===== src/rtl/mem_bus_arbiter.sv =====
// Shares the memory controller port between the CPU (default owner) and one DMA master.
// A DMA access takes memory CPU_SLICE cycles after the request and is acked one cycle later; the CPU is stalled via c_busy.
module mem_bus_arbiter #(
    parameter int CPU_SLICE = 4
) (
    input  logic        clk,
    input  logic        rst,
    input  logic [31:0] c_addr,
    input  logic [31:0] c_data_wr,
    input  logic        c_is_write,
    input  logic        c_lock,
    output logic [31:0] c_data_rd,
    output logic        c_busy,
    input  logic        d_req,
    input  logic        d_is_write,
    input  logic [31:0] d_addr,
    input  logic [31:0] d_data_wr,
    output logic        d_ack,
    output logic [31:0] d_data_rd,
    output logic [31:0] m_addr,
    output logic [31:0] m_data_wr,
    output logic        m_is_write,
    input  logic [31:0] m_data_rd,
    input  logic        m_busy,
    output logic        owner
);

    typedef enum logic {
        ST_CPU = 1'b0,
        ST_DMA = 1'b1
    } state_t;

    localparam logic [3:0] SAT_CNT = 4'(CPU_SLICE - 1);

    state_t      state_q, state_d;
    logic [3:0]  starve_q, starve_d;
    logic        d_ack_q, d_ack_d;
    logic [31:0] d_rd_q, d_rd_d;
    logic        grant;

    always_ff @(posedge clk or negedge rst) begin
        if (!rst) begin
            state_q  <= ST_CPU;
            starve_q <= 4'd0;
            d_ack_q  <= 1'b0;
            d_rd_q   <= 32'd0;
        end else begin
            state_q  <= state_d;
            starve_q <= starve_d;
            d_ack_q  <= d_ack_d;
            d_rd_q   <= d_rd_d;
        end
    end

    always_comb begin
        state_d  = state_q;
        starve_d = starve_q;
        d_ack_d  = 1'b0;
        d_rd_d   = d_rd_q;
        grant    = 1'b0;
        case (state_q)
            ST_CPU: begin
                grant = d_req && !d_ack_q && (starve_q == SAT_CNT)
                        && !m_busy && !c_is_write && !c_lock;
                if (grant) begin
                    state_d = ST_DMA;
                end
            end
            ST_DMA: begin
                state_d = ST_CPU;
                d_ack_d = 1'b1;
                if (!d_is_write) begin
                    d_rd_d = m_data_rd;
                end
            end
        endcase
        // The ack cycle counts as cycle 0 of a held request, so back-to-back accesses are CPU_SLICE+1 apart.
        if (!d_req || grant) begin
            starve_d = 4'd0;
        end else if (state_q == ST_CPU && starve_q != SAT_CNT) begin
            starve_d = starve_q + 4'd1;
        end
    end

    assign owner      = (state_q == ST_DMA);
    assign m_addr     = owner ? d_addr     : c_addr;
    assign m_data_wr  = owner ? d_data_wr  : c_data_wr;
    assign m_is_write = owner ? d_is_write : c_is_write;
    assign c_busy     = owner ? 1'b1       : m_busy;
    assign c_data_rd  = m_data_rd;
    assign d_ack      = d_ack_q;
    assign d_data_rd  = d_rd_q;

endmodule


===== config.mk =====
export PLATFORM = asap7
export DESIGN_NAME = mem_bus_arbiter
export DESIGN_NICKNAME = d
export VERILOG_FILES = /design/src/rtl/mem_bus_arbiter.sv
export SDC_FILE = /design/constraint.sdc
export NUM_CORES = 1
export LEC_CHECK = 0
export ABC_AREA = 0
export ABC_CLOCK_PERIOD_IN_PS = 820
export BUFFER_PORTS_ARGS = -buffer_cell BUFx2_ASAP7_75t_R
export CORE_ASPECT_RATIO = 0.8
export CORE_MARGIN = 1.2
export CORE_UTILIZATION = 42
export CORNER = WC
export CTS_CLUSTER_SIZE = 28
export DETAILED_ROUTE_END_ITERATION = 8
export MAX_ROUTING_LAYER = M5
export PLACE_DENSITY = 0.95
export SLEW_MARGIN = 25
export SYNTH_ARGS = -nofsm -noshare
export SYNTH_HDL_FRONTEND = slang
export SYNTH_SLANG_ARGS = --single-unit

===== constraint.sdc =====
# times in ps, capacitances in fF
create_clock -name clk -period 820 [get_ports clk]
set_clock_uncertainty 15 [all_clocks]
set_input_delay 82 -clock clk [delete_from_list [all_inputs] [get_ports clk]]
set_output_delay 82 -clock clk [all_outputs]
set_load 5 [all_outputs]

[Word level (Yosys, flattened, before mapping)]
Cells that the tools add are included.
Cells by class
  add/subtract/negate cells: 1
  equality and inequality tests: 2
  mux-type cells: 10
  bitwise gates (word level): 2
  reduce and logical (&&, ||, !) cells: 14
Operator list (number)
  two-way mux 32 bit: 2
  two-way mux 4 bit: 2
  logical AND 1 bit: 6
  logical NOT 1 bit: 5
  two-way mux 1 bit: 5
  adder 4 x 1 -> 4 bit, second input constant: 1
  equality test 4 x 2 -> 1 bit, second input constant: 1
  inequality test 4 x 2 -> 1 bit, second input constant: 1
  NOT 1 bit: 2
  one-hot mux 1 bit (2 select lines): 1
  AND reduction 2 bit: 1
  nonzero test 2 bit: 1
  logical OR 1 bit: 1
Storage, ports and cells
  flip-flop bits (word level): 38
  bits of input ports: 167
  word-level logic and storage cells: 33

[Logic depth before layout (Yosys ltp)]
Gate-level depths: netlist of run 1.
  depth in word-level cells: 9
  gate-level depth with buffers: 4
  mapped depth without buffers: 4

[Worst setup path before layout of run 1]
OpenSTA, ideal clock, no wires.
  kind: register to output
  start: register state_q (netlist: owner)
  end: output m_data_wr[11]
  data arrival time: 294.5 ps
  required time: 723.0 ps
  setup slack: 428.5 ps
  stages on the path, launching flop included: 5
  buffers on the path: 2
  cell sequence: DFFASRHQNx1 > INVx1 > BUFx6f > BUFx3 > AO21x1
On the way
  longest elaborated chain between the ends: 1
Ends and longest elaborated chain
  start, declared: line 35  | state_t state_q, state_d;
  start signal, assigned: line 48  | state_q <= state_d;
  two-way mux 32 bit: line 87  | assign m_data_wr = owner ? d_data_wr : c_data_wr;
  end, declared: line 21  | output logic [31:0] m_data_wr,
No other way between the ends.

[Final worst setup path of run 1]
  start: register state_q (netlist: owner)
  end: output m_addr[19]
On the way
  longest elaborated chain between the ends: 1
Ends and longest elaborated chain
  two-way mux 32 bit: line 86  | assign m_addr = owner ? d_addr : c_addr;
  end, declared: line 20  | output logic [31:0] m_addr,
No other way between the ends.

==> results of run 1 <==
==> layout make-up <==
class                   instances  share of cell area
multi-input cells             217               0.306
tie cells                      38              0.0264
clock buffers                   6              0.0109
flip-flops and latches         38               0.229
well taps                      62              0.0287
inverters                      40              0.0285
repair buffers                307               0.370
clock inverters                 1             0.00116
==> critical path, delay by kind of cell, from the launching register on <==
kind / cells / cell delay, ps
and+or+nand+nor: 1 / 38
AOI/OAI and AO/OA: 1 / 34
buffers and inverters: 4 / 200
DFF: 1 / 123
==> cells in the mapped netlist (2+ instances only) <==
master and number:
INVx1 39, BUFx2 46, OR3x1 3, DFFASRHQNx1 38, NOR2x1 2, BUFx3 5
AO21x1 99, NAND2x1 3, AND2x2 97, AND5x1 3, OA21x2 5
==> final timing paths <==
| path | slack [ps] | cells past startpoint | endpoint |
|---|---|---|---|
| min in group clk | 21 | 2 | starve_q[3] |
| worst max register to register | 399 | 4 | d_data_rd[5] |
| worst max-delay path | 240 | 6 | m_addr[19] |
| worst min-delay path | 8 | 2 | d_data_rd[11] |
| worst min register to register | 87 | 2 | d_data_rd[7] |
| max in group asynchronous | 656 | 4 | d_data_rd[30] |
==> layout by cell type, fill, tap and decap left out, drive strengths merged <==
cell type	instances
BUF	313
AO21	99
AND2	97
INV	41
DFFASRHQN	38
TIEHI	38
OA21	5
AND5	3
NAND2	3
OR3	3
NOR2	2
AND4	1
OR2	1
AND3	1
OR4	1
AOI211	1
==> cell families after synthesis <==
kind of cell | Yosys count
simple gates | 112
buf+inv | 93
compound gates | 105
flops | 38
other cells | 1
==> power breakdown <==
part | leakage (nW) | internal, mW | switching [mW]
sequential | 81.6 | 0.0380 | 0.00164
clock | 12.6 | 0.0122 | 0.0128
combinational | 638 | 0.0285 | 0.0361
total | 733 | 0.0787 | 0.0505
==> metrics by stage <==
| stage | power [mW] | cells | area (um^2) |
|---|---|---|---|
| 2_1_floorplan | 0.0807 | 386 | 41.2 |
| 3_3_place_gp | 0.105 | 695 | 60.8 |
| 3_5_place_dp | 0.106 | 697 | 61.2 |
| 4_1_cts | 0.131 | 705 | 62.0 |
| 5_1_grt | 0.135 | 709 | 63.0 |
| 6_report | 0.130 | 709 | 63.0 |
==> metal layers <==
metal	wire length (um)	share of wire	vias up
M1	-	-	1632
M2	422	0.29	2010
M3	571	0.39	444
M4	252	0.17	199
M5	219	0.15	0
M6	0	0	0
M7	0	0	-
==> sequential cells by signal (all words and copies together) (netlist names) <==
| name | flops |
|---|---|
| d_data_rd | 32 |
| d_ack | 1 |
| owner | 1 |
| starve_q | 4 |
==> metrics, run 1 <==
status finished clean; PortBufs around 300; Compound-Gate Fraction of Synth Area 0.236; pin count of the biggest net entering global routing 74; Setup crit start kind flip-flop; Starting Density 0.438; Unique masters post-synth 20; CTS tree built; final net count 814; final hold slack 7.55 ps; total of max-cap violations 0; H-Tree Level Count 2; Yosys top cell by area DFFASRHQNx1; M2 Use GR 0.202; total track usage 0.150; clock-pin slew on the worst setup and hold paths ~32 ps; DP HPWL between 1000 and 1500 um; CTS root buf BUFx4; Worst EP required between 700 and 800 ps; Final min period a little under 600 ps; Cells after Synth roughly 350; Core Box Area about 90 um^2; DR WL/cell approximately 2.1 um; post-placement setup slack about 340 ps; period utilization 0.708; main combinational cell family by area after synthesis simple AND/OR/NAND/NOR gates; Resized cells post-CTS 0; Post-DRT Antenna Nets 0; simple-gate share of the synthesized area 0.251; Chip Height 11.1 um; M4 GRT Util 0.0846; Seq cells post-synth 38; global-route wire length before repair between 2000 and 2500 um; Post-CTS Setup Inserts 0; gr ovfl total 0; Vias/cell around 6; worst vdd ir roughly 1.3 mV; Adder-Cell Fraction of Synth Area 0; vias in the first global route between 4,000 and 5,000; clock sinks 38; layer with the highest usage M2; Skew-Pair Late Insertion Delay between 70 and 80 ps; M3 Resource Use GR 0.200; worst setup margin roughly 240 ps; CTS buffer count 5; slowest cell on the critical path DFFASRHQNx1; fraction of registers with async set/reset 1.00; First-pass DRT Iterations 3; cts hold-fix bufs 1; Static Leak between 700 and 800 nW; placer congestion estimate approximately 0.67; share of cells above drive strength 1 0.651; fmax about 1700 MHz; RSZ-0062 raised after global routing no; I/O pins 299; R2R Path Start owner; Crit path arrival time just under 500 ps; critical path class flip-flop to output pin; CP Capture Type output pin; DRC 0; filler cell count ~480; post-synthesis sequential area ratio 0.364; Vias 4,285; drt total wl 1470 um; Final Util 0.697; measured slew at the worst slew-check pin 162 ps; CTS max path bufs 2; post-synthesis xor/xnor area fraction 0; synth top area cells DFFASRHQNx1, AO21x1, AND2x2; final setup vio count 0; die area approximately 150 um^2; setup TNS 0 ps; Yosys warning total 1; Tightest Hold Check Type primary input to async pin; Area growth, synth to finish 59.1%; main flop type after synthesis DFFASRHQNx1; register area about 14 um^2; pwr dens a little over 2000 mW/mm^2; CP max stage delay ~120 ps; Die W approximately 13 um; crit path launch owner; Critical Path, Cell by Cell BUFx3, BUFx10, BUFx12f, AND2x2, AO21x1, BUFx2; synthesized cell area approximately 40 um^2; max-slew violation count 0; Iteration-0 DRC Markers 74; multi-input logic area around 19 um^2; Mean Syn Cell Area 0.114 um^2; row count 31; crit-path max FO 37; antenna diode count 0; Rel. slew slack 0.494; post-synth top area share 0.364; final hold violations 0
Note: power is estimated with default switching activity, not from simulation.
==> run 2, diff against run 1 <==
Settings changed: ABC_CLOCK_PERIOD_IN_PS 820 to 500, CORE_UTILIZATION 42 to 35, PLACE_DENSITY 0.95 to 0.87.
Clock period 820 ps to 500 ps, I/O delays scaled along.
==> run 2 against run 1 <==
Against the previous run:
- clock-buffer cell count is the same
- via count decreased by 1.8%
- critical path depth is 1 lower
- flip-flop and latch count unchanged
- sequential power increased by 64%
- largest power group unchanged
==> metrics, run 2 (synthesis gave the netlist of run 1 again) <==
status finished clean; Post-DRT Antenna Nets 0 (unchanged); total power 0.213 mW (+64%); Core Box Area 109 um^2 (+20%); share of cells above drive strength 1 0.654 (+0.00321); die area 170 um^2 (+16%); vias in the first global route 4,408 (+1.3%); WL M3 562 um (-1.6%); Chip Height 11.9 um (+7.5%); Die W 14.3 um (+7.8%); I/O pins 299 (unchanged); R2R Path Start owner; pin count of the biggest net entering global routing 66 (-11%); clock sinks 38 (unchanged); CTS max path bufs 2 (unchanged); routed wl M4 205 um (-19%); Skew-Pair Late Insertion Delay 78 ps (about the same); pwr dens 3370 mW/mm^2 (+63%); setup TNS 0 ps (unchanged); total track usage 0.124 (-0.0261); Vias/cell 5.83 (-3.5%); crit-path max FO 65 (+76%); H-Tree Level Count 2 (unchanged); CTS buffer count 5 (unchanged); Vias 4,206 (-1.8%); period utilization 0.943; commonest non-fill, non-tap cell in the layout BUFx2; DP HPWL 1230 um (-4.4%); final hold violations 0 (unchanged); placer congestion estimate 0.645 (-3.6%); final setup vio count 0 (unchanged); fmax roughly 2100 MHz; CP Capture Type output pin; CTS root buf BUFx4; drt total wl 1400 um (-4.8%); Crit path arrival time 407 ps (-77 ps); final net count 820 (+0.74%); antenna diode count 0 (unchanged); Final min period approximately 470 ps; DR WL/cell 1.93 um (-6.4%); critical path class flip-flop to output pin; Worst EP required 435 ps (-288 ps); post-placement setup slack 85.6 ps (-257 ps); crit path launch owner; DRC 0 (unchanged); clock-pin slew on the worst setup and hold paths 32 ps (about the same); Tightest Hold Check Type primary input to async pin; row count 34 (+9.7%); worst vdd ir 1.08 mV (-19%); worst setup margin 28.3 ps (-211 ps); RSZ-0062 raised after global routing no; Setup crit start kind flip-flop; gr ovfl total 0 (unchanged); filler cell count 580 (+20%); Rel. slew slack 0.494 (about the same); Iteration-0 DRC Markers 104 (+41%); Resized cells post-CTS 0 (unchanged); max-slew violation count 0 (unchanged); M2 wire length 429 um (+1.7%); Starting Density 0.365 (-0.0733); PortBufs 298 (unchanged); global-route wire length before repair 2090 um (-4.1%); total of max-cap violations 0 (unchanged); CTS tree built; most frequent cells in the layout BUFx2, AO21x1, AND2x2; Area growth, synth to finish 59.6%; measured slew at the worst slew-check pin 162 ps (+0.0703 ps); First-pass DRT Iterations 3 (unchanged); Static Leak 718 nW (-1.9%); Largest register FFs 32 (unchanged)
-- run 2: critical path, cell delays in order, from the launching register on --
cell and delay, ps:
DFFASRHQNx1 97, BUFx3 44, INVx3 18, BUFx6f 57, AO21x1 45, BUFx2 43
-- run 2: layout make-up --
cell class / count / area (um^2) / area share
clock buffers: 6 / 0.685 / 0.0108
well taps: 68 / 1.98 / 0.0314
repair buffers: 313 / 23.3 / 0.369
tie cells: 38 / 1.66 / 0.0263
multi-input cells: 217 / 19.3 / 0.305
flip-flops and latches: 38 / 14.4 / 0.228
clock inverters: 1 / 0.0729 / 0.00115
inverters: 40 / 1.79 / 0.0284
-- run 2: timing repair --
item,CTS,global route
setup endpoints to repair,45,0
setup buffers,4,0
endpoints found under the hold margin,9,0
hold buffers,3,0
-- run 2: worst paths after layout --
check | to | slack, ps | depth (start not counted)
max | m_data_wr[6] | 28 | 5
min | d_data_rd[24] | 8 | 3
max reg2reg | d_data_rd[15] | 108 | 6
min reg2reg | d_data_rd[18] | 87 | 2
max in group asynchronous | d_data_rd[12] | 438 | 3
min in group clk | d_data_rd[20] | 10 | 3
-- run 2: power breakdown --
| part | switching, mW | internal [mW] | leakage [nW] |
|---|---|---|---|
| combinational | 0.0589 | 0.0469 | 624 |
| sequential | 0.00276 | 0.0623 | 81.6 |
| clock | 0.0213 | 0.0200 | 12.6 |
-- run 2: through the flow --
step / hold slack, ps / utilization / area [um^2] / instances
2_1_floorplan: 6.75 / - / 41.2 / 386
3_3_place_gp: 75.6 / 0.567 / 61.5 / 705
3_5_place_dp: 39.4 / 0.571 / 61.9 / 707
4_1_cts: 4.78 / 0.582 / 63.2 / 721
5_1_grt: 4.32 / 0.582 / 63.2 / 721
6_report: 7.69 / 0.582 / 63.2 / 721
-- run 2: layer usage --
metal | GRT usage | part of all wire | vias to the layer above
M4 | 0.0655 | 0.15 | 174
M3 | 0.176 | 0.40 | 405
M6 | - | 0 | 0
M5 | 0.0667 | 0.14 | 0
M7 | - | 0 | -
M2 | 0.167 | 0.31 | 1983
M1 | - | - | 1644
==> run 3, diff against run 2 <==
Settings changed: ABC_AREA 0 to 1, CORE_UTILIZATION 35 to 36, PLACE_DENSITY 0.87 to 0.88.
==> run 3 against run 2 <==
Against the previous run:
- first-iteration DRC count increased by 68%
- power is 17% higher
- combinational power rose by 18%
- die area grew 1.4%
- hold slack worse by 5.1 ps
==> metrics, run 3 <==
Final min period 486 ps (+14.6 ps); crit-path max FO 65 (unchanged); DR WL/cell 1.98 um (+2.2%); Starting Density 0.378 (+0.0135); setup TNS 0 ps (unchanged); final setup vio count 0 (unchanged); commonest non-fill, non-tap cell in the layout BUFx2; pwr dens 3770 mW/mm^2 (+12%); Static Leak 695 nW (-3.3%); period utilization 0.972 (+0.0292); Largest register FFs 32 (unchanged); I/O pins 299 (unchanged); final net count 848 (+3.4%); Area growth, synth to finish 59.9%; Clk pwr share 0.177 (-0.017); synth top area cells DFFASRHQNx1, AO21x1, AND2x2; Seq cells post-synth 38 (unchanged); worst vdd ir 1.18 mV (+9.1%); Post-DRT Antenna Nets 0 (unchanged); Die W 14.4 um (+0.71%); Post-synth top cells AO21x1, AND2x2, BUFx2; total track usage 0.132 (+0.00773); synthesized cell area 41.5 um^2 (+4.6%); multi-input logic area 20.1 um^2 (+4.5%); share of cells above drive strength 1 0.655 (+0.00152); WL M3 651 um (+16%); filler cell count 564 (-2.8%); critical path class flip-flop to output pin; Psw 0.0979 mW (+18%); Rel. slew slack 0.646 (+0.152); Unique masters post-synth 23 (+15%); DRC 0 (unchanged); P_int 0.151 mW (+17%); Comb power frac 0.501 (about the same); post-synthesis sequential area ratio 0.348 (-0.0161); switch share 0.392 (+0.00198); M2 wire length 491 um (+14%); max-slew violation count 0 (unchanged); pin count of the biggest net entering global routing 66 (unchanged); main flop type after synthesis DFFASRHQNx1; measured slew at the worst slew-check pin 113 ps (-48.5 ps); CTS buffer count 5 (unchanged); Iteration-0 DRC Markers 175 (+68%); Finished Cell Area 66.3 um^2 (+4.8%); vias in the first global route 4,432 (+0.54%); CTS tree built; Core Box Area 110 um^2 (+0.91%); worst setup margin 13.8 ps (-14.6 ps); Yosys top cell by area DFFASRHQNx1; H-Tree Level Count 2 (unchanged); fmax 2060 MHz (-3.0%); status finished clean; global-route wire length before repair 2270 um (+8.9%); fraction of registers with async set/reset 1.00 (unchanged); Cells after Synth 348 (-0.29%); Vias 4,401 (+4.6%); final hold violations 0 (unchanged); placer congestion estimate 0.637 (-1.3%); register area 14.4 um^2 (unchanged); CTS max path bufs 2 (unchanged); most frequent cell after synthesis AO21x1; Skew-Pair Late Insertion Delay 79 ps (about the same); Tightest Hold Check Type primary input to async pin; uppermost layer routed M5; Resized cells post-CTS 0 (unchanged); clock-pin slew on the worst setup and hold paths 34 ps (+3 ps); antenna diode count 0 (unchanged); CP Capture Type output pin; DP HPWL 1250 um (+1.6%); Seq pwr share 0.322 (+0.016); Chip Height 12.0 um (+0.69%); Placement Cell Area 62.8 um^2 (+1.3%); row count 34 (unchanged); drt total wl 1480 um (+6.3%); Vias/cell 5.87 (+0.59%); Worst EP required 435 ps (about the same); post-synth top area share 0.348 (-0.0161); total of max-cap violations 0 (unchanged); die area 173 um^2 (+1.4%); post-placement setup slack 53.6 ps (-31.9 ps); RSZ-0062 raised after global routing no; gr ovfl total 0 (unchanged); Mean Syn Cell Area 0.119 um^2 (+4.9%); First-pass DRT Iterations 4 (+1); most frequent cells in the layout BUFx2, AO21x1, AND2x2, DFFASRHQNx1, TIEHIx1; routed wl M4 156 um (-24%); Setup crit start kind flip-flop; clock sinks 38 (unchanged); CTS root buf BUFx4; Crit path arrival time 421 ps (+15 ps); PortBufs 298 (unchanged); Yosys warning total 1 (unchanged)
-- run 3: per-stage QoR --
stage / util / hold slack, ps / power [mW] / instances
floorplan: - / 6.75 / 0.160 / 385
global placement: 0.569 / 71.4 / 0.201 / 703
detailed placement: 0.573 / 39.0 / 0.203 / 705
CTS: 0.605 / 0.395 / 0.251 / 750
global route: 0.605 / 1.30 / 0.259 / 750
finish: 0.605 / 2.54 / 0.250 / 750
-- run 3: per-layer routing --
layer / vias to the layer above / GRT usage
M7: - / -
M2: 2109 / 0.201
M6: 0 / -
M4: 192 / 0.0366
M5: 0 / 0.0654
M3: 417 / 0.196
M1: 1683 / -
-- run 3: path summary, 6_finish.rpt --
kind | startpoint | end | slack, ps | depth (start not counted)
max | owner | m_addr[25] | 14 | 4
min | rst | d_data_rd[9] | 3 | 3
max reg2reg | owner | d_data_rd[7] | 44 | 6
min reg2reg | d_data_rd[6] | d_data_rd[6] | 98 | 2
max in group asynchronous | rst | d_data_rd[6] | 443 | 3
min in group clk | d_req | starve_q[0] | 10 | 4
-- run 3: kinds of logic (layout without fill, tap and decap cells) --
logic type                after synthesis  in the layout  synth area share
and+or+nand+nor                       115            115             0.255
AOI/OAI and AO/OA                     101            101             0.227
buffers and inverters                  92            389             0.165
DFF                                    38             38             0.348
other                                   1             38           0.00106
xor gates and xnor gates                1              1           0.00422
-- run 3: power groups by stage --
| stage | Clock (mW) | Combinational [mW] | Sequential (mW) |
|---|---|---|---|
| final | 0.0441 | 0.125 | 0.0805 |
| after global routing | 0.0472 | 0.130 | 0.0812 |
| after CTS | 0.0454 | 0.126 | 0.0804 |
| after detailed placement | 0 | 0.122 | 0.0816 |
| after global placement | 0 | 0.120 | 0.0819 |
| after floorplan | 0 | 0.0790 | 0.0806 |
-- run 3: critical path, cell delays in order, from the launching register on --
cell         delay (ps)
DFFASRHQNx1         123
BUFx6f               69
AND2x2               57
AO21x1               35
BUFx2                43
-- run 3: area by class of cell --
cell class,count,area share
timing repair buffer,343,0.385
multi-input combinational,217,0.304
sequential,38,0.217
tap,68,0.0299
inverter,38,0.0257
tie,38,0.0251
clock buffer,6,0.0103
clock inverter,2,0.00220
-- run 3: what timing repair did --
| item | CTS | global route |
|---|---|---|
| setup endpoints to repair | 1 | 0 |
| hold buffers | 35 | 0 |
| endpoints found under the hold margin | 48 | 0 |
| setup buffers | 2 | 0 |
